### src/rtl/cereal_pkg.sv
// rtl/cereal_pkg.sv - shared definitions for the cereal serial link (receiver FSM states, default bit timing)
package cereal_pkg;

  // 50 MHz sysclk / 9600 baud; the transmitter uses the same constant so both ends stay matched.
  localparam int CEREAL_CLKS_PER_BIT = 5208;
  localparam int CEREAL_DATA_BITS    = 8;

  typedef enum logic [2:0] {
    S_IDLE  = 3'd0,
    S_START = 3'd1,
    S_DATA  = 3'd2,
    S_STOP  = 3'd3,
    S_BREAK = 3'd4
  } rx_state_e;

endpackage

### src/rtl/sync2.sv
// rtl/sync2.sv - two-flop synchroniser for a single asynchronous input with a selectable reset value
module sync2 #(
  parameter logic RESET_VAL = 1'b1
) (
  input  logic clk,
  input  logic reset,
  input  logic d,
  output logic q
);

  logic meta_q;
  logic sync_q;

  always_ff @(posedge clk) begin
    if (reset) begin
      meta_q <= RESET_VAL;
      sync_q <= RESET_VAL;
    end else begin
      meta_q <= d;
      sync_q <= meta_q;
    end
  end

  assign q = sync_q;

endmodule

### src/rtl/cereal_rx.sv
// rtl/cereal_rx.sv - serial frame receiver: start/data/stop recovery by bit-centre sampling,
// parallel byte out with one-cycle valid or frame_err strobes
module cereal_rx
  import cereal_pkg::*;
#(
  parameter int CLKS_PER_BIT = CEREAL_CLKS_PER_BIT,
  parameter int DATA_BITS    = CEREAL_DATA_BITS
) (
  input  logic                 sysclk,
  input  logic                 reset,
  input  logic                 cereal_in,
  output logic [DATA_BITS-1:0] data_out,
  output logic                 valid,
  output logic                 frame_err,
  output logic                 busy
);

  localparam int CW = $clog2(CLKS_PER_BIT);
  localparam int BW = $clog2(DATA_BITS + 1);
  localparam logic [CW-1:0] HALF_LAST = CW'(CLKS_PER_BIT / 2 - 1);
  localparam logic [CW-1:0] BIT_LAST  = CW'(CLKS_PER_BIT - 1);
  localparam logic [BW-1:0] LAST_BIT  = BW'(DATA_BITS - 1);

  logic rx_s;

  sync2 #(.RESET_VAL(1'b1)) u_sync (
    .clk   (sysclk),
    .reset (reset),
    .d     (cereal_in),
    .q     (rx_s)
  );

  rx_state_e            state_q,     state_d;
  logic [CW-1:0]        clk_cnt_q,   clk_cnt_d;
  logic [BW-1:0]        bit_cnt_q,   bit_cnt_d;
  logic [DATA_BITS-1:0] shift_q,     shift_d;
  logic [DATA_BITS-1:0] data_q,      data_d;
  logic                 valid_q,     valid_d;
  logic                 frame_err_q, frame_err_d;
  logic                 busy_q,      busy_d;

  always_comb begin
    state_d     = state_q;
    clk_cnt_d   = clk_cnt_q;
    bit_cnt_d   = bit_cnt_q;
    shift_d     = shift_q;
    data_d      = data_q;
    valid_d     = 1'b0;
    frame_err_d = 1'b0;

    case (state_q)
      S_IDLE: begin
        if (!rx_s) begin
          state_d   = S_START;
          clk_cnt_d = '0;
        end
      end

      // A start bit that is high again at its centre was a glitch: drop it silently.
      S_START: begin
        if (clk_cnt_q == HALF_LAST) begin
          if (!rx_s) begin
            state_d   = S_DATA;
            clk_cnt_d = '0;
            bit_cnt_d = '0;
          end else begin
            state_d = S_IDLE;
          end
        end else begin
          clk_cnt_d = clk_cnt_q + 1'b1;
        end
      end

      S_DATA: begin
        if (clk_cnt_q == BIT_LAST) begin
          shift_d   = {rx_s, shift_q[DATA_BITS-1:1]};
          bit_cnt_d = bit_cnt_q + 1'b1;
          clk_cnt_d = '0;
          if (bit_cnt_q == LAST_BIT) begin
            state_d = S_STOP;
          end
        end else begin
          clk_cnt_d = clk_cnt_q + 1'b1;
        end
      end

      S_STOP: begin
        if (clk_cnt_q == BIT_LAST) begin
          if (rx_s) begin
            data_d  = shift_q;
            valid_d = 1'b1;
            state_d = S_IDLE;
          end else begin
            frame_err_d = 1'b1;
            state_d     = S_BREAK;
          end
        end else begin
          clk_cnt_d = clk_cnt_q + 1'b1;
        end
      end

      // A held-low line must return high before a new start edge can be recognised.
      S_BREAK: begin
        if (rx_s) begin
          state_d = S_IDLE;
        end
      end

      default: state_d = S_IDLE;
    endcase

    busy_d = (state_d != S_IDLE);
  end

  always_ff @(posedge sysclk) begin
    if (reset) begin
      state_q     <= S_IDLE;
      clk_cnt_q   <= '0;
      bit_cnt_q   <= '0;
      shift_q     <= '0;
      data_q      <= '0;
      valid_q     <= 1'b0;
      frame_err_q <= 1'b0;
      busy_q      <= 1'b0;
    end else begin
      state_q     <= state_d;
      clk_cnt_q   <= clk_cnt_d;
      bit_cnt_q   <= bit_cnt_d;
      shift_q     <= shift_d;
      data_q      <= data_d;
      valid_q     <= valid_d;
      frame_err_q <= frame_err_d;
      busy_q      <= busy_d;
    end
  end

  assign data_out  = data_q;
  assign valid     = valid_q;
  assign frame_err = frame_err_q;
  assign busy      = busy_q;

endmodule

### config.mk
export PLATFORM = asap7
export DESIGN_NAME = cereal_rx
export DESIGN_NICKNAME = d
export VERILOG_FILES = /design/src/rtl/cereal_pkg.sv /design/src/rtl/sync2.sv /design/src/rtl/cereal_rx.sv
export SDC_FILE = /design/constraint.sdc
export NUM_CORES = 1
export LEC_CHECK = 0
export ABC_AREA = 1
export BUFFER_PORTS_ARGS = -buffer_cell BUFx2_ASAP7_75t_R
export CORE_MARGIN = 1.2
export CORE_UTILIZATION = 25
export CORNER = WC
export CTS_CLUSTER_DIAMETER = 25
export DETAILED_ROUTE_END_ITERATION = 10
export PLACE_DENSITY_LB_ADDON = 0.1
export SLEW_MARGIN = 20
export SYNTH_ARGS = -nofsm -noshare
export SYNTH_HDL_FRONTEND = slang
export SYNTH_SLANG_ARGS = --single-unit
### constraint.sdc
# times in ps, capacitances in fF
create_clock -name sysclk -period 640 [get_ports sysclk]
set_input_delay 64 -clock sysclk [delete_from_list [all_inputs] [get_ports sysclk]]
set_output_delay 64 -clock sysclk [all_outputs]
set_load 0.5 [all_outputs]
==> results of run 1 <==
## routing by layer
layer / part of all wire / wire, um
M6: 0 / 0
M4: 0.033 / 22
M7: 0 / 0
M5: 0.028 / 19
M3: 0.45 / 300
M2: 0.49 / 325
## path summary, 6_finish.rpt
check	startpoint	slack [ps]	cells past startpoint	to
setup / recovery	clk_cnt_q[0]	175	8	clk_cnt_q[10]
hold / removal	cereal_in	33	3	u_sync.meta_q
setup reg to reg	clk_cnt_q[0]	175	8	clk_cnt_q[10]
hold reg to reg	u_sync.meta_q	66	1	u_sync.q
## worst max-delay path, delay by kind of cell, from the launching register on
family / cells / cell delay (ps)
AO/OA/AOI/OAI: 3 / 130
flip-flops: 1 / 113
AND/OR/NAND/NOR: 5 / 191
## logic make-up (layout without fill, tap and decap cells)
kind of cell	count (synthesis)	in the layout	share of synthesized area
buffers and inverters	65	76	0.106
xor gates and xnor gates	3	3	0.0132
and+or+nand+nor	101	101	0.286
DFF	41	41	0.328
AOI/OAI and AO/OA	91	91	0.267
## state kept, by name, indices dropped and copies added (netlist names), 3 cells and up
name,cells
bit_cnt_q,4
clk_cnt_q,13
data_out,8
shift_q,8
state_q,3
## stage by stage
stage          utilization  cell area, um^2  std cells
4_1_cts              0.281             40.0        399
3_5_place_dp         0.271             38.6        391
3_3_place_gp         0.271             38.6        391
6_report             0.281             40.1        400
2_1_floorplan            -             36.5        301
5_1_grt              0.281             40.1        400
## power by group through the flow
stage	logic, W	clock network [W]	registers [W]
after CTS	0.00000691	0.0000511	0.0000602
after global placement	0.00000690	0	0.0000628
after detailed placement	0.00000690	0	0.0000628
final	0.00000686	0.0000497	0.0000602
after global routing	0.00000727	0.0000532	0.0000602
after floorplan	0.00000619	0	0.0000627
## synth_stat cells (4+ instances only)
cell / n
AO21x1: 18
NAND2x2: 6
AND3x1: 8
OA21x2: 27
NOR2x1: 27
INVx1: 49
NOR2x2: 4
NAND3x1: 8
AOI21x1: 34
NAND2x1: 30
BUFx2: 4
DFFHQNx1: 41
OAI21x1: 11
AND2x2: 11
BUFx6f: 4
## final cells by class
cell class              instances  area (um^2)
inverters                      52         2.33
multi-input cells             195         20.7
clock inverters                 2        0.423
flip-flops and latches         41         12.0
repair buffers                 16         1.17
fillers                       660          102
clock buffers                   6        0.948
well taps                      88         2.57
## what timing repair did
| action | CTS | global route |
|---|---|---|
| endpoints found under the hold margin | 0 | 1 |
| setup endpoints to repair | 0 | 0 |
| hold buffers | 0 | 1 |
==> results.toml, run 1 <==
[outcome]
status = "complete, no violations"

[cts]
cts.clk_slew.worst_paths_ps = 46
cts_sinks = 41
h-tree-depth = 2
cts-root-buf = "BUFx4"
cts_setup_buffers = 0
cts_tree = "built"
post_cts_resized = 0
clock_path_buffers = 2
numCtsBuffers = 5
clock_latency_ps = 88

[sta]
slew_violations = 0
whs_ps = 33.0
fin_ws_ps = 175
hold_violations = 0
fmax_mhz = 2150
setup_viol_count_final = 0
worstMarginPinSlew_ps = 211
timing.setup.tns_ps = 0
rsz0062_at_grt = "false"
slew_headroom = 0.339
timing.final.crit_share = 0.727
skew_ps = 7.11
layout_min_cycle_time_ps = 465

[finish]
final_nets = 314
antenna_cells = 0
layout_common_cells = "INVx1, DFFHQNx1, AOI21x1"
final_common_cell = "INVx1"
area_growth_pct = 9.75
drive_above_1_share = 0.260

[die]
ioPinCount = 14
chipWidth_um = 14.5
core_area_um2 = 142
die-area_um2 = 210
rows = 44
start_util = 0.256
die_h_um = 14.5

[power]
clkPwrFrac = 0.426
power_w = 0.000117
ir_drop_mv = 1.40
p_per_area_nw_per_um2 = 2910
p_sw_w = 0.0000290
switching_share = 0.249
power_frac_seq = 0.515
leakage_nw = 497
internal-power_w = 0.0000872
combPwrFrac = 0.059

[synthesis]
syn_area_um2 = 36.5
yosysWarnings = 1
synth_cells = 301
synth-seq-cells = 41
ys_async_sr_fraction = 0
synth-seq-area-share = 0.328
ys_top_cells_by_area = "DFFHQNx1, AOI21x1, OA21x2"
synth_top_area_cell = "DFFHQNx1"
ys.flop_type = "DFFHQNx1"
synth.distinct_cells = 26
synth_nets = 304
synth.top_cell.area_share = 0.328
syn_avg_cell_area_um2 = 0.121

[detailed_routing]
ant_nets = 0
wl_um = 668
drt_iter0_markers = 44
wl_per_cell_um = 1.67
vias_per_cell = 5.66
drc_errors = 0
dr_total_vias = 2262
firstDrtPassIters = 3

[global_routing]
overflow = 0
m3_usage = 0.0767
m4_usage = 0.0120
grt_first_pass_wirelength_um = 1090
grt_pass1_vias = 2151
grt_busiest_layer = "M2"
grt_use_total = 0.0420
use_m2 = 0.101
grt_max_degree = 25

[critical_path]
critPathMaxFanout = 7
critPathLaunchType = "flip-flop"
required_ps = 701
crit_type = "flip-flop to flip-flop"
crit_chain = "NOR2x2 -> NAND2x2 -> NOR2x2 -> NAND2x2 -> OAI21x1 -> AOI21x1 -> NAND2x1 -> AOI21x1"
cp.arrival_ps = 526
cp-end-kind = "flip-flop"
crit_slowest_cell = "DFFHQNx1"
max_stage_delay_ps = 113

[job]
drv_cap = 0

[placement]
portBuffers = 13
post-place-ws_ps = 176
gp_congestion = 0.535
dp_hpwl_um = 489

[min_path]
hold_path.class = "input pin to flip-flop"
No activity file was read; power rests on OpenSTA's default activity.
==> run 2, diff against run 1 <==
clock period = 470 ps   (was 640 ps; I/O delays follow)
==> results.toml, run 2 (same netlist as run 1, synthesis figures left out) <==
[min_path]
whs_path_depth = 3
min_to = "u_sync.meta_q"
hold_path.class = "input pin to flip-flop"
hold_start = "cereal_in"

[critical_path]
r2r_cells = 9
critPathLaunchType = "flip-flop"
r2r_start = "clk_cnt_q[7]"
max_stage_delay_ps = 113
critPathMaxFanout = 4
reg2reg_slack_ps = 34
cp.arrival_ps = 497
crit_slowest_cell = "DFFHQNx1"
crit_chain = "NAND2x2 -> INVx1 -> NAND3x1 -> NOR2x1 -> NAND2x1 -> INVx1 -> AOI21x1 -> NAND2x1 -> AOI21x1"
cp-end-kind = "flip-flop"
required_ps = 530
rr_endpoint = "bit_cnt_q[1]"
crit_type = "flip-flop to flip-flop"

[die]
die_h_um = 14.5
start_util = 0.256
chipWidth_um = 14.5
core_area_um2 = 142
rows = 44
ioPinCount = 14
die-area_um2 = 210

[detailed_routing]
wl_um = 683
highest_layer = "M5"
wl_per_cell_um = 1.64
ant_nets = 0
drt_iter0_markers = 13
firstDrtPassIters = 3
wl_m3_um = 313
dr_wl_m4_um = 31
vias_per_cell = 5.65
drc_errors = 0
wirelength_m2_um = 322
dr_total_vias = 2349

[finish]
final_nets = 330
drive_above_1_share = 0.296
layout_common_cells = "INVx1, DFFHQNx1, AOI21x1"
area_growth_pct = 11.7
final_common_cell = "INVx1"
max_flop_register = "clk_cnt_q"
final_area_um2 = 40.8
fillers = 694
antenna_cells = 0
largest_reg_flops = 13

[power]
p_per_area_nw_per_um2 = 3600
power_w = 0.000147
leakage_nw = 519
ir_drop_mv = 1.01

[sta]
timing.final.crit_share = 0.928
setup_viol_count_final = 0
skew_ps = 6.42
slew_violations = 0
fmax_mhz = 2290
slew_headroom = 0.329
rsz0062_at_grt = "false"
timing.setup.tns_ps = 0
layout_min_cycle_time_ps = 436
worstMarginPinSlew_ps = 215
hold_violations = 0

[cts]
numCtsBuffers = 5
cts-root-buf = "BUFx4"
cts_tree = "built"
cts_sinks = 41
clock_latency_ps = 86
cts_setup_buffers = 0
h-tree-depth = 2
cts.clk_slew.worst_paths_ps = 40
clock_path_buffers = 2

[global_routing]
grt_use_total = 0.0426
grt_first_pass_wirelength_um = 1100
grt_pass1_vias = 2149
grt_max_degree = 25
overflow = 0

[placement]
dpl_cell_area_um2 = 39.8
portBuffers = 13
dp_hpwl_um = 518
gp_congestion = 0.520

[job]
drv_cap = 0

[outcome]
status = "complete, no violations"
run 2: cell types whose count changed in the layout (fill, tap and decap cells not counted):
| cell | before | now |
|---|---|---|
| BUFx24 | 1 | 0 |
| CKINVDCx5p33 | 1 | 0 |
| BUFx10 | 0 | 1 |
| BUFx3 | 0 | 1 |
| INVx5 | 1 | 2 |
| BUFx2 | 16 | 31 |
run 2: worst max-delay path: cells and delay by family, from the launching register on:
family	cells	cell delay, ps
and+or+nand+nor	5	186
buffers and inverters	2	57
AOI/OAI and AO/OA	2	55
DFF	1	113
run 2: area by class of cell:
cell class	count	area (um^2)	share of cell area
multi-input cells	195	20.7	0.507
flip-flops and latches	41	12.0	0.293
well taps	88	2.57	0.0629
repair buffers	32	2.35	0.0576
inverters	52	2.33	0.0572
clock buffers	6	0.714	0.0175
clock inverters	2	0.204	0.00501
run 2: routing by layer:
| metal | track usage | vias up |
|---|---|---|
| M1 | - | 1001 |
| M2 | 0.101 | 1274 |
| M3 | 0.0781 | 62 |
| M4 | 0.0160 | 12 |
| M5 | 0.0131 | 0 |
| M6 | 0 | 0 |
| M7 | 0 | - |
run 2: timing repair:
action | in CTS | in global routing
gates resized for setup | 0 | 0
endpoints found under the hold margin | 1 | 0
hold buffers | 1 | 0
run 2: per-stage QoR:
| step | cells | hold WS [ps] | utilization | setup WS (ps) |
|---|---|---|---|---|
| 2_1_floorplan | 301 | 63.4 | - | 43.7 |
| 3_3_place_gp | 407 | 73.4 | 0.279 | 31.6 |
| 3_5_place_dp | 407 | 71.4 | 0.279 | 33.6 |
| 4_1_cts | 416 | 15.1 | 0.286 | 28.5 |
| 5_1_grt | 416 | 11.8 | 0.286 | 11.3 |
| 6_report | 416 | 18.4 | 0.286 | 33.6 |
run 2: how the worst max path moves through the flow:
stage | startpoint | to | slack (ps) | cells past startpoint
floorplan | clk_cnt_q[0] | data_out[1] | 44 | 8
global placement | clk_cnt_q[9] | data_out[3] | 32 | 6
detailed placement | clk_cnt_q[9] | data_out[5] | 34 | 6
CTS | clk_cnt_q[7] | bit_cnt_q[1] | 28 | 9
global route | clk_cnt_q[1] | bit_cnt_q[2] | 11 | 9
finish | clk_cnt_q[7] | bit_cnt_q[1] | 34 | 9
run 2: power by group:
part	switching, W	leakage, nW	internal, W
combinational	0.00000583	398	0.00000369
sequential	0.000000444	105	0.0000813
clock	0.0000306	16.0	0.0000243
==> run 3, diff against run 2 <==
SETUP_SLACK_MARGIN = 50.0   (was default)
==> results.toml, run 3 (same netlist as run 1, synthesis figures left out) <==
[die]
die-area_um2 = 210
ioPinCount = 14
start_util = 0.256
rows = 44
chipWidth_um = 14.5
die_h_um = 14.5
core_area_um2 = 142

[power]
power_w = 0.000160
switching_share = 0.247
internal-power_w = 0.000120
p_per_area_nw_per_um2 = 3740
power_frac_seq = 0.513
p_sw_w = 0.0000394
leakage_nw = 569
ir_drop_mv = 1.05
clkPwrFrac = 0.423
combPwrFrac = 0.064

[finish]
fillers = 709
layout_common_cells = "INVx1, BUFx2, DFFHQNx1"
max_flop_register = "clk_cnt_q"
final_area_um2 = 42.7
final_nets = 346
largest_reg_flops = 13
drive_above_1_share = 0.343
antenna_cells = 0
area_growth_pct = 16.9
final_common_cell = "INVx1"

[cts]
cts_tree = "built"
h-tree-depth = 2
numCtsBuffers = 5
cts-root-buf = "BUFx4"
clock_latency_ps = 88
cts.clk_slew.worst_paths_ps = 45
clock_path_buffers = 2
cts_sinks = 41

[min_path]
hold_path.class = "input pin to flip-flop"
hold_start = "cereal_in"

[critical_path]
cp_common_cell = "NAND2x1"
startpoint = "clk_cnt_q[5]"
required_ps = 531
max_stage_delay_ps = 108
reg2reg_slack_ps = 66
cp-end-kind = "flip-flop"
critPathMaxFanout = 3
crit_slowest_cell = "DFFHQNx1"
crit_chain = "INVx2 -> NAND2x1 -> NOR2x1 -> NAND2x1 -> NOR2x1 -> NAND2x1 -> INVx1 -> AOI21x1 -> NAND2x1 -> AOI21x1"
r2r_start = "clk_cnt_q[5]"
critPathLaunchType = "flip-flop"
crit_type = "flip-flop to flip-flop"
cp.arrival_ps = 466

[placement]
portBuffers = 13
dp_hpwl_um = 531
dpl_cell_area_um2 = 40.0
gp_congestion = 0.530

[detailed_routing]
wl_per_cell_um = 1.65
vias_per_cell = 5.60
drc_errors = 0
dr_total_vias = 2421
wl_um = 713
drt_iter0_markers = 18
firstDrtPassIters = 2
ant_nets = 0

[global_routing]
grt_max_degree = 25
overflow = 0
grt_first_pass_wirelength_um = 1130
grt_pass1_vias = 2237
grt_use_total = 0.0438

[outcome]
status = "complete, no violations"

[sta]
timing.setup.tns_ps = 0
hold_violations = 0
slew_headroom = 0.319
rsz0062_at_grt = "true"
slew_violations = 0
skew_ps = 6.70
layout_min_cycle_time_ps = 404
setup_viol_count_final = 0
whs_ps = 17.6
fmax_mhz = 2470
timing.final.crit_share = 0.860
worstMarginPinSlew_ps = 218

[job]
drv_cap = 0
-- run 3: cell count changes in the layout (fill, tap and decap cells not counted), moves of 2 or more --
cell,before,now
INVx2,2,4
INVx6,0,2
BUFx2,31,43
INVx5,2,0
BUFx6f,0,3
INVx1,49,47
-- run 3: through the flow --
stage,worst slack [ps],instances,util
finish,65.7,432,0.300
global route,49.7,432,0.300
CTS,50.2,427,0.295
detailed placement,33.7,410,0.281
global placement,33.4,410,0.281
floorplan,44.9,301,-
-- run 3: critical path: cells and delay by family (launching register included) --
family | cells | cell delay (ps)
AOI/OAI and AO/OA | 2 | 56
and+or+nand+nor | 6 | 167
DFF | 1 | 108
buffers and inverters | 2 | 45
-- run 3: area by class of cell --
| type | count | area, um^2 | share of cell area |
|---|---|---|---|
| Timing Repair Buffer | 48 | 3.75 | 0.0878 |
| Inverter | 52 | 2.36 | 0.0553 |
| Tap cell | 88 | 2.57 | 0.0601 |
| Clock inverter | 2 | 0.233 | 0.00547 |
| Sequential cell | 41 | 12.0 | 0.280 |
| Multi-Input combinational cell | 195 | 20.8 | 0.489 |
| Clock buffer | 6 | 0.948 | 0.0222 |
-- run 3: repair_timing --
action	in CTS	in global routing
setup endpoints to repair	26	22
setup buffers	8	5
hold endpoints to repair	1	0
gates resized for setup	1	5
hold buffers	1	0
pin swaps	2	2
gates cloned	0	0
-- run 3: metal layers --
| layer | vias up | routed length, um | track usage |
|---|---|---|---|
| M7 | - | 0 | 0 |
| M4 | 9 | 30 | 0.0154 |
| M1 | 1032 | - | - |
| M3 | 63 | 330 | 0.0816 |
| M5 | 0 | 12 | 0.0120 |
| M2 | 1317 | 340 | 0.104 |
| M6 | 0 | 0 | 0 |
-- run 3: power groups by stage --
stage	sequential (W)	combinational [W]	clock [W]
after floorplan	0.0000854	0.00000829	0
after global placement	0.0000854	0.0000100	0
after CTS	0.0000818	0.0000104	0.0000692
after global routing	0.0000818	0.0000109	0.0000718
after detailed placement	0.0000854	0.00000991	0
final	0.0000818	0.0000103	0.0000674
-- run 3: worst paths after layout --
| check | endpoint | depth (start not counted) |
|---|---|---|
| worst max-delay path | bit_cnt_q[1] | 10 |
| worst min-delay path | u_sync.meta_q | 3 |
| worst max register to register | bit_cnt_q[1] | 10 |
| worst min register to register | u_sync.q | 1 |
